`src/rtl/usb_link_tx_control_pkg.sv`:
```
// Shared types and constants for the USB link-layer transmit multiplexer.
package usb_link_tx_control_pkg;

    typedef enum logic [1:0] {
        StIdle  = 2'd0,
        StToken = 2'd1,
        StData  = 2'd2
    } tx_state_e;

    localparam logic [7:0] PidOut   = 8'hE1;
    localparam logic [7:0] PidIn    = 8'h69;
    localparam logic [7:0] PidAck   = 8'hD2;
    localparam logic [7:0] PidData0 = 8'hC3;

endpackage

```
`src/rtl/usb_link_tx_control_if.sv`:
```
// Token, data and PHY byte streams plus link-control strobes for the TX mux.
interface usb_link_tx_control_if;

    logic       tx_data_on;
    logic       tx_lp_eop_en;

    logic       tx_to_sop;
    logic       tx_to_eop;
    logic       tx_to_valid;
    logic [7:0] tx_to_data;
    logic       tx_to_ready;

    logic       tx_lt_sop;
    logic       tx_lt_eop;
    logic       tx_lt_valid;
    logic [7:0] tx_lt_data;
    logic       tx_lt_cancle;
    logic       tx_lt_ready;

    logic       tx_lp_sop;
    logic       tx_lp_eop;
    logic       tx_lp_valid;
    logic [7:0] tx_lp_data;
    logic       tx_lp_cancle;
    logic       tx_lp_ready;

    modport slave (
        input  tx_data_on,
        input  tx_to_sop, tx_to_eop, tx_to_valid, tx_to_data,
        input  tx_lt_sop, tx_lt_eop, tx_lt_valid, tx_lt_data, tx_lt_cancle,
        input  tx_lp_ready,
        output tx_lp_eop_en, tx_to_ready, tx_lt_ready,
        output tx_lp_sop, tx_lp_eop, tx_lp_valid, tx_lp_data, tx_lp_cancle
    );

    modport master (
        output tx_data_on,
        output tx_to_sop, tx_to_eop, tx_to_valid, tx_to_data,
        output tx_lt_sop, tx_lt_eop, tx_lt_valid, tx_lt_data, tx_lt_cancle,
        output tx_lp_ready,
        input  tx_lp_eop_en, tx_to_ready, tx_lt_ready,
        input  tx_lp_sop, tx_lp_eop, tx_lp_valid, tx_lp_data, tx_lp_cancle
    );

endinterface

```
`src/rtl/usb_link_tx_control_tx_src_mux.sv`:
```
// Combinational 2:1 stream mux: forwards the selected source, routes ready back only to it.
module tx_src_mux (
    input  logic       sel_data_i,

    input  logic       to_sop_i,
    input  logic       to_eop_i,
    input  logic       to_valid_i,
    input  logic [7:0] to_data_i,
    output logic       to_ready_o,

    input  logic       lt_sop_i,
    input  logic       lt_eop_i,
    input  logic       lt_valid_i,
    input  logic [7:0] lt_data_i,
    output logic       lt_ready_o,

    output logic       out_sop_o,
    output logic       out_eop_o,
    output logic       out_valid_o,
    output logic [7:0] out_data_o,
    input  logic       out_ready_i
);

    always_comb begin
        out_sop_o   = to_sop_i;
        out_eop_o   = to_eop_i;
        out_valid_o = to_valid_i;
        out_data_o  = to_data_i;
        to_ready_o  = out_ready_i;
        lt_ready_o  = 1'b0;
        if (sel_data_i) begin
            out_sop_o   = lt_sop_i;
            out_eop_o   = lt_eop_i;
            out_valid_o = lt_valid_i;
            out_data_o  = lt_data_i;
            to_ready_o  = 1'b0;
            lt_ready_o  = out_ready_i;
        end
    end

endmodule

```
`src/rtl/usb_link_tx_control.sv`:
```
// USB link TX mux: locks the token or data source for a whole packet onto the PHY stream
// and reports each packet end to link control.
module usb_link_tx_control
    import usb_link_tx_control_pkg::*;
(
    input logic                  clk,
    input logic                  rst,
    usb_link_tx_control_if.slave tx_io
);

    tx_state_e  state_q, state_d;
    logic       eop_en_q, eop_en_d;

    logic       sel_data;
    logic       src_sop, src_eop, src_valid;
    logic [7:0] src_data;
    logic       src_ready;
    logic       drop;
    logic       lp_valid;
    logic       hs;

    // Selection is only free to follow tx_data_on while no packet is open.
    always_comb begin
        sel_data = tx_io.tx_data_on;
        if (state_q == StToken) sel_data = 1'b0;
        if (state_q == StData)  sel_data = 1'b1;
    end

    // A non-sop beat in IDLE has no packet to belong to; swallow it.
    assign drop      = (state_q == StIdle) & src_valid & ~src_sop;
    assign src_ready = ~rst & (drop | tx_io.tx_lp_ready);

    tx_src_mux u_tx_src_mux (
        .sel_data_i  (sel_data),
        .to_sop_i    (tx_io.tx_to_sop),
        .to_eop_i    (tx_io.tx_to_eop),
        .to_valid_i  (tx_io.tx_to_valid),
        .to_data_i   (tx_io.tx_to_data),
        .to_ready_o  (tx_io.tx_to_ready),
        .lt_sop_i    (tx_io.tx_lt_sop),
        .lt_eop_i    (tx_io.tx_lt_eop),
        .lt_valid_i  (tx_io.tx_lt_valid),
        .lt_data_i   (tx_io.tx_lt_data),
        .lt_ready_o  (tx_io.tx_lt_ready),
        .out_sop_o   (src_sop),
        .out_eop_o   (src_eop),
        .out_valid_o (src_valid),
        .out_data_o  (src_data),
        .out_ready_i (src_ready)
    );

    assign lp_valid           = ~rst & src_valid & ~drop;
    assign hs                 = lp_valid & tx_io.tx_lp_ready;

    assign tx_io.tx_lp_valid  = lp_valid;
    assign tx_io.tx_lp_sop    = ~rst & src_sop & ~drop;
    assign tx_io.tx_lp_eop    = ~rst & src_eop & ~drop;
    assign tx_io.tx_lp_data   = rst ? 8'h00 : src_data;
    assign tx_io.tx_lp_cancle = ~rst & sel_data & tx_io.tx_lt_cancle;
    assign tx_io.tx_lp_eop_en = ~rst & eop_en_q;

    always_comb begin
        state_d  = state_q;
        eop_en_d = 1'b0;
        unique case (state_q)
            StIdle: begin
                if (hs && src_sop && !src_eop) state_d = sel_data ? StData : StToken;
            end
            StToken: begin
                if (hs && src_eop) state_d = StIdle;
            end
            StData: begin
                if ((hs && src_eop) || tx_io.tx_lt_cancle) state_d = StIdle;
            end
            default: state_d = StIdle;
        endcase
        // Cancel and eop on the same beat still yield a single pulse.
        eop_en_d = (hs & src_eop) | ((state_q == StData) & tx_io.tx_lt_cancle);
    end

    always_ff @(posedge clk) begin
        if (rst) begin
            state_q  <= StIdle;
            eop_en_q <= 1'b0;
        end else begin
            state_q  <= state_d;
            eop_en_q <= eop_en_d;
        end
    end

endmodule

```
`src/flat_wrapper.sv`:
```
// flat-port wrapper written by rule: the top's interface ports become plain ports
module usb_link_tx_control_flat import usb_link_tx_control_pkg::*;
  (clk, rst, tx_io_tx_data_on, tx_io_tx_to_sop, tx_io_tx_to_eop, tx_io_tx_to_valid, tx_io_tx_to_data, tx_io_tx_lt_sop, tx_io_tx_lt_eop, tx_io_tx_lt_valid, tx_io_tx_lt_data, tx_io_tx_lt_cancle, tx_io_tx_lp_ready, tx_io_tx_lp_eop_en, tx_io_tx_to_ready, tx_io_tx_lt_ready, tx_io_tx_lp_sop, tx_io_tx_lp_eop, tx_io_tx_lp_valid, tx_io_tx_lp_data, tx_io_tx_lp_cancle);
  usb_link_tx_control_if tx_io_i ();
  input logic clk;
  input logic rst;
  input wire logic [$bits(tx_io_i.tx_data_on)-1:0] tx_io_tx_data_on;
  input wire logic [$bits(tx_io_i.tx_to_sop)-1:0] tx_io_tx_to_sop;
  input wire logic [$bits(tx_io_i.tx_to_eop)-1:0] tx_io_tx_to_eop;
  input wire logic [$bits(tx_io_i.tx_to_valid)-1:0] tx_io_tx_to_valid;
  input wire logic [$bits(tx_io_i.tx_to_data)-1:0] tx_io_tx_to_data;
  input wire logic [$bits(tx_io_i.tx_lt_sop)-1:0] tx_io_tx_lt_sop;
  input wire logic [$bits(tx_io_i.tx_lt_eop)-1:0] tx_io_tx_lt_eop;
  input wire logic [$bits(tx_io_i.tx_lt_valid)-1:0] tx_io_tx_lt_valid;
  input wire logic [$bits(tx_io_i.tx_lt_data)-1:0] tx_io_tx_lt_data;
  input wire logic [$bits(tx_io_i.tx_lt_cancle)-1:0] tx_io_tx_lt_cancle;
  input wire logic [$bits(tx_io_i.tx_lp_ready)-1:0] tx_io_tx_lp_ready;
  output wire logic [$bits(tx_io_i.tx_lp_eop_en)-1:0] tx_io_tx_lp_eop_en;
  output wire logic [$bits(tx_io_i.tx_to_ready)-1:0] tx_io_tx_to_ready;
  output wire logic [$bits(tx_io_i.tx_lt_ready)-1:0] tx_io_tx_lt_ready;
  output wire logic [$bits(tx_io_i.tx_lp_sop)-1:0] tx_io_tx_lp_sop;
  output wire logic [$bits(tx_io_i.tx_lp_eop)-1:0] tx_io_tx_lp_eop;
  output wire logic [$bits(tx_io_i.tx_lp_valid)-1:0] tx_io_tx_lp_valid;
  output wire logic [$bits(tx_io_i.tx_lp_data)-1:0] tx_io_tx_lp_data;
  output wire logic [$bits(tx_io_i.tx_lp_cancle)-1:0] tx_io_tx_lp_cancle;
  assign tx_io_i.tx_data_on = tx_io_tx_data_on;
  assign tx_io_i.tx_to_sop = tx_io_tx_to_sop;
  assign tx_io_i.tx_to_eop = tx_io_tx_to_eop;
  assign tx_io_i.tx_to_valid = tx_io_tx_to_valid;
  assign tx_io_i.tx_to_data = tx_io_tx_to_data;
  assign tx_io_i.tx_lt_sop = tx_io_tx_lt_sop;
  assign tx_io_i.tx_lt_eop = tx_io_tx_lt_eop;
  assign tx_io_i.tx_lt_valid = tx_io_tx_lt_valid;
  assign tx_io_i.tx_lt_data = tx_io_tx_lt_data;
  assign tx_io_i.tx_lt_cancle = tx_io_tx_lt_cancle;
  assign tx_io_i.tx_lp_ready = tx_io_tx_lp_ready;
  assign tx_io_tx_lp_eop_en = tx_io_i.tx_lp_eop_en;
  assign tx_io_tx_to_ready = tx_io_i.tx_to_ready;
  assign tx_io_tx_lt_ready = tx_io_i.tx_lt_ready;
  assign tx_io_tx_lp_sop = tx_io_i.tx_lp_sop;
  assign tx_io_tx_lp_eop = tx_io_i.tx_lp_eop;
  assign tx_io_tx_lp_valid = tx_io_i.tx_lp_valid;
  assign tx_io_tx_lp_data = tx_io_i.tx_lp_data;
  assign tx_io_tx_lp_cancle = tx_io_i.tx_lp_cancle;
  usb_link_tx_control u_core (.clk(clk), .rst(rst), .tx_io(tx_io_i));
endmodule
```
`config.mk`:
```
export PLATFORM = asap7
export DESIGN_NAME = usb_link_tx_control_flat
export DESIGN_NICKNAME = d
export VERILOG_FILES = /design/src/rtl/usb_link_tx_control_pkg.sv /design/src/rtl/usb_link_tx_control_if.sv /design/src/rtl/usb_link_tx_control_tx_src_mux.sv /design/src/rtl/usb_link_tx_control.sv /design/src/flat_wrapper.sv
export SDC_FILE = /design/constraint.sdc
export NUM_CORES = 1
export LEC_CHECK = 0
export BUFFER_PORTS_ARGS = -buffer_cell BUFx2_ASAP7_75t_R
export CORE_ASPECT_RATIO = 1.5
export CORE_MARGIN = 1
export CORE_UTILIZATION = 35
export CORNER = BC
export CTS_CLUSTER_DIAMETER = 8
export DETAILED_ROUTE_END_ITERATION = 7
export PLACE_DENSITY = 0.67
export SYNTH_ARGS = -nofsm -noshare
export SYNTH_HDL_FRONTEND = slang
export SYNTH_SLANG_ARGS = --single-unit
```
`constraint.sdc`:
```
# times in ps, capacitances in fF
create_clock -name clk -period 360 [get_ports clk]
set_clock_uncertainty 5 [all_clocks]
set_input_delay 72 -clock clk [delete_from_list [all_inputs] [get_ports clk]]
set_output_delay 72 -clock clk [all_outputs]
set_load 1 [all_outputs]
```
# Yosys cells after proc, flatten, opt, wreduce, memory -nomap -nowiden
# Index checks and enable logic that the tools add are counted.
dict set report op_classes {
  n_eq_ne 5
  mux 14
  bitwise_logic 20
  n_reduce_logical 7
}
# op n
set op_table {}
lappend op_table {{2-to-1 mux 8 bit} 2}
lappend op_table {{bitwise AND 1 bit} 15}
lappend op_table {{2-to-1 mux 2 bit} 4}
lappend op_table {{2-to-1 mux 1 bit} 7}
lappend op_table {{inequality test 2 bit (second input constant)} 3}
lappend op_table {{case mux 2 bit (3 select lines)} 1}
lappend op_table {{logical AND 1 bit} 3}
lappend op_table {{NOT 1 bit} 3}
lappend op_table {{AND reduction 3 bit} 1}
lappend op_table {{== test 2 x 1 -> 1 bit (second input constant)} 1}
lappend op_table {{== test 2 bit (second input constant)} 1}
lappend op_table {{zero test 2 bit} 1}
lappend op_table {{bitwise OR 1 bit} 2}
lappend op_table {{zero test 1 bit} 1}
lappend op_table {{logical OR 1 bit} 1}
dict set report word_totals {
  regBits 3
  input_bits 27
  out_inout_bits 15
  wordCells 48
}

# Logic depth before layout (Yosys ltp)
# Gate-level depths: netlist of the first run.
dict set report logic_depth {
  depth_word 13
  depth_mapped 7
  mapped_depth_nobuf 5
}

# Hierarchy
# Synthesis of the first run repeated with hierarchy kept, for this count alone.
dict set report hier_totals {
  hier_cells 69
  area_unflattened_um2 7.232
}
# module instances cells_per_inst area_per_inst_um2 seq_area_each_um2
set by_module_without_submodules {}
lappend by_module_without_submodules {usb_link_tx_control 1 42 4.855 0.875}
lappend by_module_without_submodules {tx_src_mux 1 27 2.377 0.000}

# Worst setup path after synthesis of the first run
# No wires, ideal clock.
dict set report synth_timing {
  kind {input-to-output}
  startpoint {input port tx_io_tx_data_on}
  endpoint {output port tx_io_tx_lt_ready}
  arrival_ps 199.1
  required_time_ps 283.0
  slack_ps 83.9
  path_stages 7
  path_cell_list {BUFx4f -> NOR2x2 -> OA211x2 -> OA211x2 -> BUFx6f -> OA21x2 -> AND2x2}
}
dict set report synth_between {
  elab_chain_len 8
  word_cells_on_any_way 10
  cone_classes {mux (5); bitwise (5)}
}
# item line
set synth_rtl {}
lappend synth_rtl {{start: declaration} flat_wrapper.sv:7} ;# input wire logic [$bits(tx_io_i.tx_data_on)-1:0] tx_io_tx_data_on;
lappend synth_rtl {{2-to-1 mux 1 bit *} usb_link_tx_control.sv:25} ;# if (state_q == StToken) sel_data = 1'b0;
lappend synth_rtl {{2-to-1 mux 1 bit *} usb_link_tx_control.sv:26} ;# if (state_q == StData) sel_data = 1'b1;
lappend synth_rtl {{2-to-1 mux 1 bit} usb_link_tx_control_tx_src_mux.sv:31} ;# if (sel_data_i) begin
lappend synth_rtl {{bitwise AND 1 bit or NOT 1 bit (tied branches)} usb_link_tx_control.sv:30} ;# assign drop = (state_q == StIdle) & src_valid & ~src_sop;
lappend synth_rtl {{bitwise AND 1 bit} usb_link_tx_control.sv:30}
lappend synth_rtl {{bitwise OR 1 bit} usb_link_tx_control.sv:31} ;# assign src_ready = ~rst & (drop | tx_io.tx_lp_ready);
lappend synth_rtl {{bitwise AND 1 bit} usb_link_tx_control.sv:31}
lappend synth_rtl {{2-to-1 mux 1 bit *} usb_link_tx_control_tx_src_mux.sv:31}
lappend synth_rtl {{end: declaration} flat_wrapper.sv:20} ;# output wire logic [$bits(tx_io_i.tx_lt_ready)-1:0] tx_io_tx_lt_ready;
# Every way passes the cells marked *; elsewhere a longest branch is shown, timed or not.

# Worst setup path after layout of the first run
dict set report layout_timing {
  startpoint {register u_core.state_q[0]}
  endpoint {output port tx_io_tx_lt_ready}
}
dict set report layout_between {
  elab_chain_len 9
  word_cells_on_any_way 13
  cone_classes {eq/ne (2); mux (5); bitwise (5); reduce/logical (1)}
}
# item line
set layout_rtl {}
lappend layout_rtl {{start: declaration} usb_link_tx_control.sv:11} ;# tx_state_e state_q, state_d;
lappend layout_rtl {{start signal: assignment} usb_link_tx_control.sv:83} ;# state_q <= StIdle;
lappend layout_rtl {{start signal: assignment} usb_link_tx_control.sv:86} ;# state_q <= state_d;
lappend layout_rtl {{== test 2 x 1 -> 1 bit} usb_link_tx_control.sv:25}
lappend layout_rtl {{2-to-1 mux 1 bit} usb_link_tx_control.sv:25}
lappend layout_rtl {{2-to-1 mux 1 bit} usb_link_tx_control.sv:26}
lappend layout_rtl {{2-to-1 mux 1 bit} usb_link_tx_control_tx_src_mux.sv:31}
lappend layout_rtl {{bitwise AND 1 bit or NOT 1 bit (tied branches)} usb_link_tx_control.sv:30}
lappend layout_rtl {{bitwise AND 1 bit} usb_link_tx_control.sv:30}
lappend layout_rtl {{bitwise OR 1 bit} usb_link_tx_control.sv:31}
lappend layout_rtl {{bitwise AND 1 bit} usb_link_tx_control.sv:31}
lappend layout_rtl {{2-to-1 mux 1 bit *} usb_link_tx_control_tx_src_mux.sv:31}
# Marks and branches as above.

==> metrics, run 1 <==
IO Count=42; num rows=22; vias in the first global route=868; # resized after CTS=0; hold-fix buffer count after cts=0; total track usage=under 10%; Min-Delay Path Class=input port to flop; power per cell area=5420 nW/um^2; ranking of synthesized cells by area=AND2x2, AO21x1, DFFHQNx1; final cell count without fillers=about 160; core area=between 20 and 25 sq um; Skew-Pair Late Insertion Delay=about 25 ps; Yosys reg bits=3; # DRC=0; fill cell count=about 150; library cells used by synthesis=28; initial DRC count=6; final wirelength=roughly 210 um; GP Congestion=between 0.4 and 0.5; routed vias=829; Die Span X=around 6.1 um; share of cells above drive strength 1=between 60 and 70%; Clock H-tree levels=1; Required @ worst endpoint=between 200 and 300 ps; Slew headroom=76.5%; Clock Sinks=3; ant diodes=0; final count of hold timing violations=0; CTS tree=done; via/cell ratio=approximately 5; setup TNS=0 ps; Max Clock Freq=3190 MHz; M4 WL post-DR=33 um; area delta synth->final=43.2%; CTS clock-pin slew for the worst setup and hold paths=approximately 7.2 ps; port bufs=41; total CTS buffers=3; R2R Path Start=u_core.state_q[0]; worst reg2reg endpoint=u_core.state_q[0]; Tcrit/Tclk final=between 80% and 90%; Die ar.=49.7 sq um; status=completed; Slew @ Worst Pin=~75 ps; Clock Path Buffers=2; Routed wire per std cell=about 1.3 um; Slew Limit Fails=0; Yosys Warn Count=1; Overall Power=slightly below 0.07 mW; M3 routed WL=98 um; Critical Path AT=236 ps; Die Height=8.15 um; Post-Place Cells=160; GRT Residual Overflow=0; worst hold slack=~66 ps; post-route cell area=12.7 sq um; Synthesized Nets=~110; Mapped Area=a little under 9 sq um; worst hold start=rst; critical path class=flop to primary output; Final nets=148; iteration count of the initial detailed-routing pass=2; critical path launch point type=flop; Final setup viols=0; final core occ=52.6%; unrepaired setup endpoints after global routing=false; first-pass GRT wire length=about 370 um; setup slack after layout=between 40 and 50 ps; hold-critical path depth=3; Post-Synthesis Cells=81; Setup Fix Bufs, Post-CTS=0; Hold EP=u_core.eop_en_q; element type at the critical path end=primary output; Synth top area share=21.8%; R2R setup slack=roughly 130 ps; cell taking the most area after synthesis=AND2x2; DP Area=12.4 sq um; Min Clock Period, post-route=313 ps; wl on M2=about 70 um; Mean Syn Cell Area=about 0.11 sq um; Worst Reg2Reg Path Length in Cells=5; register area share after synthesis=under 10%; Antenna Nets Post-Route=0; Initial Util=36.7%; Max Cap Viol=0; Crit Path Max Fanout=9; HPWL Detailed=~190 um; Max IR drop VDD=2070 uV; Lkg Pwr=around 7.6 nW; root buf cell=BUFx2; pin count of the biggest net entering global routing=15; DP Worst Slack=approximately 56 ps
==> placed cells by master, fill, tap and decap left out, drive strengths merged <==
cell / instances
OA31: 3
NOR2: 3
AND5: 1
AND3: 3
OAI22: 1
BUF: 45
NAND3: 1
OR3: 1
AND2: 22
AOI22: 1
NAND2: 4
NOR3: 1
AO21: 10
OA211: 4
OA21: 3
AOI21: 1
OAI21: 1
OR4: 1
INV: 7
AOI211: 2
OR2: 1
AND4: 1
DFFHQN: 3
==> cells by family (layout without fill, tap and decap cells) <==
| family | after synthesis | in the layout | share of synthesized area (%) |
|---|---|---|---|
| AO/OA/AOI/OAI | 26 | 26 | 36.0 |
| buffers and inverters | 13 | 52 | 11.9 |
| AND/OR/NAND/NOR | 39 | 39 | 42.2 |
| flip-flops | 3 | 3 | 9.90 |
==> critical path, stage by stage (launching register included) <==
cell and delay (ps):
DFFHQNx1 65, NOR2x2 30, OA211x2 32, OA211x2 32
OA21x2 22, AND2x2 14, BUFx2 14
==> registers in the layout, summed over array words and instances, names as in the netlist <==
name and flops:
u_core.state_q 2, u_core.eop_en_q 1
==> cell usage after synthesis <==
cell      number
OR2x2          1
NOR2x1         2
BUFx4f         1
AOI21x1        1
NAND2x1        3
AO21x1        10
NAND3x1        1
DFFHQNx1       3
AND2x2        22
OAI21x1        1
OR4x1          1
AND4x1         1
OA21x2         3
AOI211x1       2
NOR2x2         1
OA211x2        4
NAND2x2        1
AND3x1         3
INVx1          7
OR3x1          1
BUFx2          3
BUFx6f         1
OA31x2         3
OAI22x1        1
BUFx12f        1
NOR3x1         1
AOI22x1        1
AND5x1         1
==> routing by layer <==
layer	track usage (%)	share of wire [%]	vias to the layer above
M2	11.7	33	402
M6	0	0	0
M4	1.95	15	13
M5	2.19	5.2	0
M3	11.0	46	57
M7	0	0	-
M1	-	-	357
==> report_power, final <==
| group | internal [mW] | switching [mW] |
|---|---|---|
| combinational | 0.0193 | 0.0146 |
| clock | 0.0145 | 0.00654 |
| sequential | 0.0131 | 0.000531 |
==> worst max path at each step <==
stage,from,to,slack (ps),depth (start not counted)
floorplan,tx_io_tx_data_on,tx_io_tx_lt_ready,84,7
detailed placement,tx_io_tx_data_on,tx_io_tx_lt_ready,56,7
global route,u_core.state_q[0],tx_io_tx_lt_ready,38,6
CTS,u_core.state_q[0],tx_io_tx_lt_ready,47,6
finish,u_core.state_q[0],tx_io_tx_lt_ready,47,6
global placement,tx_io_tx_data_on,tx_io_tx_lt_ready,59,7
==> area by class of cell <==
cell class,instances,area [sq um],area share (%)
multi-input cells,65,6.91,54.6
repair buffers,41,2.99,23.6
well taps,44,1.28,10.1
flip-flops and latches,3,0.875,6.91
inverters,7,0.306,2.42
clock buffers,4,0.292,2.30
Power figures use the tool's default switching activity.
==> inputs of run 2 (changes only) <==
- RECOVER_POWER: not set -> 50
==> run 2 against run 1 <==
Total power fell by 0.20%. Via count did not move. Flip-flop and latch count did not move. Hold slack did not move. Setup slack got worse by 11 ps. Fmax fell by 3.5%. Clock power barely moved.
==> metrics, run 2 (same netlist as run 1, synthesis figures left out) <==
status=completed; share of cells above drive strength 1=65.8% (-0.83 points); GRT Residual Overflow=0 (unchanged); sequential cell area=0.875 sq um (unchanged); hold-critical path depth=3 (unchanged); Tcrit/Tclk final=90.1% (+3.2 points); Setup Fix Bufs, Post-CTS=0 (unchanged); R2R setup slack=130 ps (-5 ps); R2R Path Start=u_core.state_q[0]; area of the multi-input gates=6.85 sq um (-0.84%); Required @ worst endpoint=283 ps (about the same); worst hold start=rst; vias in the first global route=868 (unchanged); WP buf/inv=1 (unchanged); M3 GRT Util=11.0% (unchanged); Largest regs=u_core.state_q x2, u_core.eop_en_q x1; Min Clock Period, post-route=324 ps (+11.4 ps); Clock Sinks=3 (unchanged); most frequent cells in the layout=BUFx2, AND2x2, AO21x1; Slowest cell on crit path=DFFHQNx1; first-pass GRT wire length=367 um (unchanged); # DRC=0 (unchanged); final cell count without fillers=164 (unchanged); core area=24.1 sq um (unchanged); grt M2 use=11.7% (unchanged); routed vias=829 (unchanged); # resized after CTS=0 (unchanged); Die Height=8.15 um (unchanged); Final setup viols=0 (unchanged); Skew-Pair Late Insertion Delay=25 ps (about the same); unrepaired setup endpoints after global routing=false; max reg flops=2 (unchanged); Lkg Pwr=7.58 nW (-0.35%); setup TNS=0 ps (unchanged); port bufs=41 (unchanged); Clock H-tree levels=1 (unchanged); Final nets=148 (unchanged); iteration count of the initial detailed-routing pass=2 (unchanged); via/cell ratio=5.05 (unchanged); Hold EP=u_core.eop_en_q; Routed wire per std cell=1.30 um (+0.47%); Max Cap Viol=0 (unchanged); Initial Util=36.7% (unchanged); ant diodes=0 (unchanged); crit path cell chain=NOR2x1 -> OA211x2 -> OA211x2 -> OA21x2 -> AND2x2 -> BUFx2; critical path class=flop to primary output; worst reg2reg endpoint=u_core.state_q[0]; IO Count=42 (unchanged); Die Span X=6.10 um (unchanged); critical path launch point type=flop; hold-fix buffer count after cts=0 (unchanged); power per cell area=5440 nW/um^2 (+0.27%); pin count of the biggest net entering global routing=15 (unchanged); Min-Delay Path Class=input port to flop; Max IR drop VDD=2070 uV (about the same); Slew Limit Fails=0 (unchanged); num rows=22 (unchanged); Crit Path Max Fanout=9 (unchanged); final count of hold timing violations=0 (unchanged); Clock Path Buffers=2 (unchanged); final wirelength=214 um (+0.47%); CP most frequent cell=OA211x2; Antenna Nets Post-Route=0 (unchanged); final core occ=52.4% (-0.24 points); Slew headroom=76.5% (unchanged); fill cell count=155 (+0.65%); Worst Reg2Reg Path Length in Cells=5 (unchanged); Die ar.=49.7 sq um (unchanged); total CTS buffers=3 (unchanged); critical path depth in cells=6 (unchanged); busiest grt layer=M2; initial DRC count=6 (unchanged); GP Congestion=0.461 (unchanged); Biggest register=u_core.state_q; Slew @ Worst Pin=75.2 ps (unchanged); element type at the critical path end=primary output; Critical Path AT=247 ps (+11 ps); CP delay by family, top=compound AO/OA/AOI/OAI gates; root buf cell=BUFx2; CTS clock-pin slew for the worst setup and hold paths=7 ps (about the same); Max Clock Freq=3080 MHz (-3.5%); HPWL Detailed=190 um (unchanged); Post-Place Cells=160 (unchanged); CTS tree=done; Worst path max stage delay=63 ps (-3 ps); commonest non-fill, non-tap cell in the layout=BUFx2; total track usage=5.52% (unchanged); area delta synth->final=42.6%; routing usage on M4=1.95% (unchanged)
[run 2: cell types whose count changed in the layout (fill, tap and decap cells not counted)]
| cell | previous run | this run |
|---|---|---|
| NOR2x2 | 1 | 0 |
| NOR2x1 | 2 | 3 |
[run 2: per-stage QoR]
step / worst slack, ps / instance area [sq um] / hold WS (ps) / power (mW)
finish: 35.6 / 12.6 / 66.0 / 0.0685
global route: 25.6 / 12.6 / 64.8 / 0.0715
CTS: 46.9 / 12.7 / 65.8 / 0.0690
detailed placement: 56.0 / 12.4 / 65.9 / 0.0481
global placement: 58.9 / 12.4 / 66.2 / 0.0478
floorplan: 83.9 / 8.84 / 62.1 / 0.0372
[run 2: final cells by class]
type | instances | share of cell area, %
repair buffers | 41 | 23.7
inverters | 7 | 2.43
multi-input cells | 65 | 54.4
clock buffers | 4 | 2.31
well taps | 44 | 10.2
flip-flops and latches | 3 | 6.94
[run 2: worst max-delay path by stage]
stage                              endpoint  slack (ps)              start
after floorplan           tx_io_tx_lt_ready          84   tx_io_tx_data_on
after global placement    tx_io_tx_lt_ready          59   tx_io_tx_data_on
after detailed placement  tx_io_tx_lt_ready          56   tx_io_tx_data_on
after CTS                 tx_io_tx_lt_ready          47  u_core.state_q[0]
after global routing      tx_io_tx_lt_ready          26  u_core.state_q[0]
final                     tx_io_tx_lt_ready          36  u_core.state_q[0]
[run 2: where the power goes]
part | switching, mW | leakage (nW) | internal [mW]
clock | 0.00654 | 0.174 | 0.0145
sequential | 0.000506 | 0.494 | 0.0131
combinational | 0.0145 | 6.91 | 0.0193
total | 0.0216 | 7.58 | 0.0469
[run 2: routing by layer]
| layer | wire length (um) | vias to the layer above |
|---|---|---|
| M4 | 33 | 13 |
| M3 | 98 | 57 |
| M5 | 11 | 0 |
| M1 | - | 357 |
| M6 | 0 | 0 |
| M7 | 0 | - |
| M2 | 70 | 402 |
[run 2: worst reg2reg max path, stage by stage (launching register included)]
cell      delay, ps
DFFHQNx1         63
NOR2x1           41
OA211x2          36
AOI21x1          22
AND5x1           34
OA211x2          21
